`config.mk`:
```
export PLATFORM = ihp-sg13g2
export DESIGN_NAME = hb_decim2_flat
export DESIGN_NICKNAME = d
export VERILOG_FILES = /design/src/rtl/hb_decim2_if.sv /design/src/rtl/hb_decim2.sv /design/src/flat_wrapper.sv
export SDC_FILE = /design/constraint.sdc
export NUM_CORES = 1
export LEC_CHECK = 0
export BUFFER_PORTS_ARGS = -buffer_cell sg13g2_buf_2
export CAP_MARGIN = 10
export CORE_ASPECT_RATIO = 0.7
export CORE_UTILIZATION = 45
export CTS_CLUSTER_SIZE = 5
export DETAILED_ROUTE_END_ITERATION = 7
export HOLD_SLACK_MARGIN = 0.03
export PLACE_DENSITY = 0.62
export SYNTH_ARGS = -nofsm -noshare
export SYNTH_HDL_FRONTEND = slang
export SYNTH_SLANG_ARGS = --single-unit
```
`constraint.sdc`:
```
create_clock -name clk -period 1.7 [get_ports clk]
set_clock_uncertainty 0.2 [all_clocks]
set_input_delay 0.17 -clock clk [delete_from_list [all_inputs] [get_ports clk]]
set_output_delay 0.17 -clock clk [all_outputs]
set_load 0.01 [all_outputs]
```
`src/rtl/hb_decim2_if.sv`:
```
// Stream interface of hb_decim2: the free-running filter input and the valid/ready output.
// The slave modport is the decimator's view; the master modport is the surrounding system's view.
interface hb_decim2_if #(
   parameter int DW = 16
);
   logic          in_valid;
   logic [DW-1:0] x_in;
   logic          out_valid;
   logic          out_ready;
   logic [DW-1:0] y_out;

   modport master (
      output in_valid,
      output x_in,
      output out_ready,
      input  out_valid,
      input  y_out
   );

   modport slave (
      input  in_valid,
      input  x_in,
      input  out_ready,
      output out_valid,
      output y_out
   );
endinterface

```
`src/rtl/hb_decim2.sv`:
```
// Decimate-by-2 stage behind hb_filter: keeps one input phase and queues it in a small FWFT FIFO.
// Define HB_DECIM_OVF_EN to add the sticky overflow flag and the saturating drop counter.
module hb_decim2 #(
   parameter int DW    = 16,
   parameter int DEPTH = 4
) (
   input  logic                   clk,
   input  logic                   reset,
   hb_decim2_if.slave             bus,
   input  logic                   phase_sel,
   output logic [$clog2(DEPTH):0] fill
`ifdef HB_DECIM_OVF_EN
   ,
   output logic                   overflow,
   output logic [15:0]            drop_cnt
`endif
);

   localparam int          AW   = $clog2(DEPTH);
   localparam logic [AW:0] FULL = (AW+1)'(DEPTH);

   logic          ph_q, ph_d;
   logic [AW-1:0] wrPtr_q, wrPtr_d;
   logic [AW-1:0] rdPtr_q, rdPtr_d;
   logic [AW:0]   fill_q, fill_d;
   logic [DW-1:0] mem_q [DEPTH];

   logic keep;
   logic rd;
   logic wr;

   // A full FIFO still accepts a kept sample when the head leaves in the same cycle.
   always_comb begin
      keep    = bus.in_valid && (ph_q == phase_sel);
      rd      = (fill_q != '0) && bus.out_ready;
      wr      = keep && ((fill_q != FULL) || rd);
      ph_d    = ph_q ^ bus.in_valid;
      wrPtr_d = wr ? wrPtr_q + 1'b1 : wrPtr_q;
      rdPtr_d = rd ? rdPtr_q + 1'b1 : rdPtr_q;
      fill_d  = fill_q;
      if (wr && !rd) begin
         fill_d = fill_q + 1'b1;
      end else if (rd && !wr) begin
         fill_d = fill_q - 1'b1;
      end
   end

   always_ff @(posedge clk) begin
      if (reset) begin
         ph_q    <= 1'b0;
         wrPtr_q <= '0;
         rdPtr_q <= '0;
         fill_q  <= '0;
      end else begin
         ph_q    <= ph_d;
         wrPtr_q <= wrPtr_d;
         rdPtr_q <= rdPtr_d;
         fill_q  <= fill_d;
      end
   end

   // Storage carries no reset; occupancy alone decides what is valid.
   always_ff @(posedge clk) begin
      if (wr) begin
         mem_q[wrPtr_q] <= bus.x_in;
      end
   end

   assign bus.out_valid = (fill_q != '0);
   assign bus.y_out     = (fill_q != '0) ? mem_q[rdPtr_q] : '0;
   assign fill          = fill_q;

`ifdef HB_DECIM_OVF_EN
   logic        drop;
   logic        overflow_q;
   logic [15:0] dropCnt_q, dropCnt_d;

   always_comb begin
      drop      = keep && (fill_q == FULL) && !rd;
      dropCnt_d = dropCnt_q;
      if (drop && (dropCnt_q != 16'hFFFF)) begin
         dropCnt_d = dropCnt_q + 16'd1;
      end
   end

   always_ff @(posedge clk) begin
      if (reset) begin
         overflow_q <= 1'b0;
         dropCnt_q  <= '0;
      end else begin
         overflow_q <= overflow_q | drop;
         dropCnt_q  <= dropCnt_d;
      end
   end

   assign overflow = overflow_q;
   assign drop_cnt = dropCnt_q;
`endif

endmodule

```
`src/flat_wrapper.sv`:
```
// flat-port wrapper written by rule: the top's interface ports become plain ports
module hb_decim2_flat 
#(
   parameter int DW    = 16,
   parameter int DEPTH = 4
)
  (clk, reset, phase_sel, fill, bus_in_valid, bus_x_in, bus_out_ready, bus_out_valid, bus_y_out);
  hb_decim2_if #(.DW(DW)) bus_i ();
  input  logic clk;
  input  logic reset;
  input  logic phase_sel;
  output logic [$clog2(DEPTH):0] fill;
  input wire logic [$bits(bus_i.in_valid)-1:0] bus_in_valid;
  input wire logic [$bits(bus_i.x_in)-1:0] bus_x_in;
  input wire logic [$bits(bus_i.out_ready)-1:0] bus_out_ready;
  output wire logic [$bits(bus_i.out_valid)-1:0] bus_out_valid;
  output wire logic [$bits(bus_i.y_out)-1:0] bus_y_out;
  assign bus_i.in_valid = bus_in_valid;
  assign bus_i.x_in = bus_x_in;
  assign bus_i.out_ready = bus_out_ready;
  assign bus_out_valid = bus_i.out_valid;
  assign bus_y_out = bus_i.y_out;
  hb_decim2 #(.DW(DW), .DEPTH(DEPTH)) u_core (.clk(clk), .reset(reset), .bus(bus_i), .phase_sel(phase_sel), .fill(fill));
endmodule
```
==> results of run 1 <==
[per-stage QoR]
step	power (mW)	utilization (%)	cells	hold WS [ns]	setup slack, ns
4_1_cts	5.74	62.6	408	0.106	0.0412
5_1_grt	5.90	62.6	408	0.128	0.000961
3_3_place_gp	3.67	54.0	362	0.110	0.000589
3_5_place_dp	3.68	54.0	362	0.111	0.0134
6_report	5.70	62.6	408	0.115	0.0801
2_1_floorplan	3.51	-	315	0.0843	0.288
[routing by layer]
metal	track usage, %	wire, µm	vias to the layer above	share of wire (%)
Metal1	-	-	1203	-
Metal4	0	118	0	1.2
Metal2	15.2	5330	940	53
Metal3	10.0	4640	20	46
Metal5	0	0	-	0
[state kept, by name, indices dropped and copies added, names as in the netlist, named ones only]
signal          count
u_core.ph_q         1
u_core.mem_q       64
u_core.wrPtr_q      2
u_core.rdPtr_q      2
u_core.fill         3
[power groups by stage]
stage | combinational, mW | clock, mW | sequential, mW
global placement | 0.562 | 0 | 3.11
CTS | 0.612 | 2.03 | 3.09
finish | 0.608 | 2.00 | 3.09
floorplan | 0.459 | 0 | 3.05
global route | 0.666 | 2.11 | 3.13
detailed placement | 0.569 | 0 | 3.11
[what timing repair did]
| action | in CTS | in global routing |
|---|---|---|
| resized for setup | 0 | 2 |
| endpoints found under the hold margin | 74 | 0 |
| hold buffers | 21 | 0 |
| setup buffers | 2 | 0 |
| pin swaps | 1 | 0 |
| setup endpoints to repair | 2 | 14 |
[worst paths after layout]
kind                                   endpoint  depth (start not counted)
setup reg to reg   u_core.mem_q[1][5]$_DFFE_PP_                          6
hold reg to reg   u_core.mem_q[2][10]$_DFFE_PP_                          1
setup / recovery                  bus_y_out[11]                          4
hold / removal    u_core.mem_q[2][10]$_DFFE_PP_                          1
[cell families (layout without fill, tap and decap cells)]
family | after synthesis | count (layout) | synth area share, %
buf+inv | 22 | 115 | 4.15
flops | 74 | 74 | 57.5
other cells | 1 | 74 | 0.115
simple gates | 47 | 47 | 6.54
mux | 80 | 80 | 28.1
compound gates | 12 | 12 | 2.19
xor+xnor | 6 | 6 | 1.38
[layout make-up]
| class | count | area [µm²] | share of cell area, % |
|---|---|---|---|
| clock buffer | 17 | 749 | 8.98 |
| clock inverter | 6 | 32.7 | 0.391 |
| inverter | 6 | 32.7 | 0.391 |
| multi-input combinational | 145 | 2410 | 28.8 |
| sequential | 74 | 3630 | 43.4 |
| tie | 74 | 537 | 6.43 |
| timing repair buffer | 86 | 963 | 11.5 |
[cell usage after synthesis (2+ instances only)]
master	n
buf_1	6
xor2_1	3
a21o_1	3
mux2_1	64
a221oi_1	3
dfrbpq_1	74
nand3_1	6
inv_1	6
and2_1	18
buf_4	4
nand2_1	4
nor4_1	3
o21ai_1	2
mux4_1	16
buf_8	5
nor2_1	10
a21oi_1	3
nor2b_1	2
xnor2_1	3
==> metrics.md, run 1 <==
| Metric | Value |
|---|---|
| Starting Density | 47.3% |
| Fin crit period | 1.62 ns |
| Synth area leaders | dfrbpq_1, mux2_1, mux4_1 |
| Sw frac | 16.2% |
| Pins Over Slew Limit | 0 |
| Final WL | 10100 µm |
| Share of layout cells above drive strength 1 | 17.2% |
| Worst-path maximum fanout | 7 |
| Element type at the critical path start | register |
| Internal reg-to-reg setup slack | 0.16 ns |
| Static leakage | 380 nW |
| TAP cells | 0 |
| Seq cells post-synth | 74 |
| Endpoints failing setup | 0 |
| Initial DRC count | 92 |
| Yosys cell types | 26 |
| VDD IR max | 5.00 mV |
| Max Fclk | 617 MHz |
| Status | complete, but fails checks |
| Fill cells | 626 |
| Number of CTS-inserted buffers | 17 |
| Setup CP Type | register to output port |
| Post-synth top area cell | dfrbpq_1 |
| Clock Power Share | 35.2% |
| Worst Tran Pin Value | 0.354 ns |
| Global-route wire length before repair | 15800 µm |
| HPWL Detailed | 7250 µm |
| Max stage delay on crit path | 0.31 ns |
| Largest net degree at the start of global routing | 17 |
| Width of the die | 176 µm |
| TritonCTS clock tree | done |
| Detail Route Antenna Nets | 0 |
| Launching point of the worst reg2reg path | u_core.ph_q$_SDFF_PP0_ |
| Crit path buf inv count | 2 |
| Post-Syn Area | 0.00630 mm² |
| Clk sink count | 74 |
| Critical Path AT | 1.25 ns |
| CP max-delay cell | dfrbpq_1 |
| Fin crit share | 95.3% |
| Cell family with most CP delay | buffers and inverters |
| Post-Route Setup TNS | 0 ns |
| Max-fanout violation count | 1 |
| Worst hold-check path type | register to register |
| I/O Pins | 41 |
| Vias in the first global route | 2411 |
| Ys flop type | dfrbpq_1 |
| Synthesis-to-layout area growth | 32.5% |
| Gpl congestion | 0.480 |
| Power per cell area | 683 mW/mm² |
| Worst EP required | 1.33 ns |
| Root buf cell | buf_8 |
| Die Ht | 134 µm |
| RSZ-0062 raised after global routing | no |
| Critical Path Sink Type | output port |
| Max-cap violations | 0 |
| Seq pwr share | 54.2% |
| Cells after Synth | 242 |
| Net count reported at finish | 425 |
| Register area share after synthesis | 57.5% |
| Grt ovf | 0 |
| Pint | 4.77 mW |
| Slew margin rel. | 85.9% |
| Worst Hold Launch | u_core.mem_q[2][10]$_DFFE_PP_ |
| Clock buffer depth | 2 |
| CTS HTree Levels | 4 |
| YS warnings | 1 |
| Initial antenna violation count | 0 |
| Syn_area_per_cell | 26.0 µm² |
| Port-buffer cells | 40 |
| Most frequent cells in the layout | dfrbpq_1, tiehi, mux2_1 |
| Gr usage total | 6.14% |
| Via count | 2163 |
| Fin area | 0.00835 mm² |
| Row Count | 25 |
| Ant. Diodes | 0 |
| Worst skew pair latency | 0.29 ns |
| Failing checks | fanout limit |
| # DRC | 0 |
| Comb pwr share | 10.7% |
| Switching power total | 0.925 mW |
| Core ar. | 0.0133 mm² |
| Final hold vios | 0 |
| Yosys top cell area share | 57.5% |
| Vias per cell | 5.30 |
| Wire per inst | 24.7 µm |
| Critical Path, Cell by Cell | buf_4 -> mux4_1 -> and2_1 -> buf_2 |
| Total die area | 0.0236 mm² |
| Detailed Routing Iterations Pass 1 | 4 |
| Area after DPL | 0.00720 mm² |
| Clock slew at reported path FFs | 0.03 ns |
(Power assumes the default switching activity.)
==> inputs of run 2 (changes only) <==
Settings changed: CELL_PAD_IN_SITES_DETAIL_PLACEMENT set to 2, CELL_PAD_IN_SITES_GLOBAL_PLACEMENT set to 2, CORE_UTILIZATION 45 to 43, HOLD_SLACK_MARGIN 0.03 to 0.08, PLACE_DENSITY 0.62 to 0.76.
==> run 2 against run 1 <==
Compared with the run above: largest cell class unchanged; power rose by 0.59%; flip-flop and latch count is the same; global-route usage increased by 0.97 points; the flow still finishes with violations (fanout limit); combinational power increased by 0.7%.
==> metrics.md, run 2 (synthesis gave the netlist of run 1 again) <==
| Metric | Value |
|---|---|
| Sw frac | 16.9% (was 16.2%) |
| Critical Path Sink Type | register (was output port) |
| Biggest register | u_core.mem_q (unchanged) |
| CTS HTree Levels | 4 (unchanged) |
| Net count reported at finish | 423 (was 425) |
| Largest net degree at the start of global routing | 17 (unchanged) |
| Starting Density | 44.5% (was 47.3%) |
| Setup CP Type | input port to register (was register to output port) |
| Seq pwr share | 54.1% (was 54.2%) |
| Number of CTS-inserted buffers | 17 (unchanged) |
| Root buf cell | buf_8 (unchanged) |
| Gr usage total | 7.12% (was 6.14%) |
| Max-fanout violation count | 1 (unchanged) |
| Multi-input logic area | 0.00241 mm² (about the same) |
| Fin area | 0.00832 mm² (was 0.00835 mm²) |
| TAP cells | 0 (unchanged) |
| Power per cell area | 689 mW/mm² (was 683 mW/mm²) |
| Worst EP required | 1.67 ns (was 1.33 ns) |
| Util after Layout | 58.8% (was 62.6%) |
| Detail Route Antenna Nets | 0 (unchanged) |
| Area after DPL | 0.00718 mm² (was 0.00720 mm²) |
| Vias in the first global route | 2639 (was 2411) |
| Via count | 2196 (was 2163) |
| Die Ht | 136 µm (was 134 µm) |
| Total power draw | 5.73 mW (was 5.70 mW) |
| Worst-path maximum fanout | 8 (was 7) |
| Ant. Diodes | 0 (unchanged) |
| Max stage delay on crit path | 0.36 ns (was 0.31 ns) |
| Port-buffer cells | 40 (unchanged) |
| TritonCTS clock tree | done (unchanged) |
| I/O Pins | 41 (unchanged) |
| Final hold vios | 0 (unchanged) |
| Initial DRC count | 86 (was 92) |
| Hold_ws | 0.119 ns (was 0.115 ns) |
| Switching power total | 0.967 mW (was 0.925 mW) |
| Global-route wire length before repair | 18700 µm (was 15800 µm) |
| Clock slew at reported path FFs | 0.03 ns (about the same) |
| Max Fclk | 625 MHz (was 617 MHz) |
| CP most frequent cell | buf_2 |
| Reg area | 0.00363 mm² (about the same) |
| Commonest non-fill, non-tap cell in the layout | tiehi |
| CP max-delay cell | dlygate4sd3_1 (was dfrbpq_1) |
| Vias per cell | 5.41 (was 5.30) |
| Critical Path, Cell by Cell | dlygate4sd3_1 -> buf_2 -> or2_1 -> a221oi_1 -> buf_2 -> nand3_1 -> buf_1 -> buf_4 -> mux2_1 (was buf_4 -> mux4_1 -> and2_1 -> buf_2) |
| Critical Path AT | 1.57 ns (was 1.25 ns) |
| Most frequent cells in the layout | tiehi, dfrbpq_1, mux2_1 (was dfrbpq_1, tiehi, mux2_1) |
| RSZ-0062 raised after global routing | no (unchanged) |
| HPWL Detailed | 8210 µm (was 7250 µm) |
| Total die area | 0.0245 mm² (was 0.0236 mm²) |
| Worst Tran Pin Value | 0.411 ns (was 0.354 ns) |
| Static leakage | 422 nW (was 380 nW) |
| Clk sink count | 74 (unchanged) |
| Worst hold-check path type | register to register (unchanged) |
| Detailed Routing Iterations Pass 1 | 4 (unchanged) |
| Worst skew pair latency | 0.29 ns (about the same) |
| Comb pwr share | 10.7% (about the same) |
| # DRC | 0 (unchanged) |
| Element type at the critical path start | input port (was register) |
| Grt ovf | 0 (unchanged) |
| Row Count | 26 (was 25) |
| Synthesis-to-layout area growth | 32.0% (was 32.5%) |
| Status | complete, but fails checks (unchanged) |
| Pins Over Slew Limit | 0 (unchanged) |
| Clock Power Share | 35.2% (about the same) |
| Slew margin rel. | 83.6% (was 85.9%) |
| Gpl congestion | 0.484 (was 0.480) |
| Endpoints failing setup | 0 (unchanged) |
| Initial antenna violation count | 0 (unchanged) |
| VDD IR max | 12.8 mV (was 5.00 mV) |
| Core ar. | 0.0142 mm² (was 0.0133 mm²) |
| Final WL | 11800 µm (was 10100 µm) |
| Pint | 4.77 mW (about the same) |
| Wire per inst | 29.1 µm (was 24.7 µm) |
| Max-cap violations | 0 (unchanged) |
| Largest register FFs | 64 (unchanged) |
| Share of layout cells above drive strength 1 | 17.2% (about the same) |
| Fin crit period | 1.60 ns (was 1.62 ns) |
| Clock buffer depth | 2 (unchanged) |
| Post-Route Setup TNS | 0 ns (unchanged) |
| Failing checks | fanout limit (unchanged) |
| Fill cells | 767 (was 626) |
| Width of the die | 180 µm (was 176 µm) |
| Fin crit share | 94.1% (was 95.3%) |
## run 2: cell count changes in the layout (fill, tap and decap cells not counted)
cell / change
buf_4: -3
buf_2: +1
dfrbpq_1: -1
dfrbpq_2: +1
or3_1: -1
or3_2: +1
## run 2: layout make-up
class | count | share of cell area, %
Sequential cell | 74 | 43.6
Multi-Input combinational cell | 145 | 29.0
Timing Repair Buffer | 84 | 11.2
Clock buffer | 17 | 9.01
Tie cell | 74 | 6.46
Clock inverter | 6 | 0.393
Inverter | 6 | 0.393
## run 2: timing repair
item,in CTS,in global routing
hold buffers,21,0
setup buffers,0,1
endpoints found under the hold margin,74,0
gates resized for setup,2,3
setup endpoints to repair,12,25
## run 2: final timing paths
kind,end,slack (ns),start,depth (start not counted)
max,u_core.mem_q[2][0]$_DFFE_PP_,0.10,phase_sel,9
min,u_core.mem_q[0][7]$_DFFE_PP_,0.12,u_core.mem_q[0][7]$_DFFE_PP_,1
max reg2reg,u_core.mem_q[2][0]$_DFFE_PP_,0.19,u_core.ph_q$_SDFF_PP0_,7
min reg2reg,u_core.mem_q[0][7]$_DFFE_PP_,0.12,u_core.mem_q[0][7]$_DFFE_PP_,1
## run 2: per-stage QoR
| stage | std cells | setup WS, ns |
|---|---|---|
| after CTS | 405 | 0.0244 |
| final | 406 | 0.101 |
| after floorplan | 315 | 0.288 |
| after global placement | 361 | 0.193 |
| after global routing | 406 | 0.000129 |
| after detailed placement | 361 | 0.157 |
## run 2: critical path: cells and delay by family
kind                   cells  cell delay [ns]
and+or+nand+nor            2             0.22
buffers and inverters      5             0.89
muxes                      1             0.15
AOI/OAI and AO/OA          1             0.15
## run 2: power by group through the flow
stage / clock network (mW) / logic, mW / registers [mW]
final: 2.02 / 0.612 / 3.10
after global routing: 2.14 / 0.674 / 3.15
after CTS: 2.05 / 0.611 / 3.11
after detailed placement: 0 / 0.569 / 3.12
after global placement: 0 / 0.555 / 3.11
after floorplan: 0 / 0.459 / 3.05
## run 2: metal layers
layer   wire, µm  GRT usage (%)
Metal4        76              0
Metal5         0              0
Metal2      6570           17.9
Metal3      5160           11.3
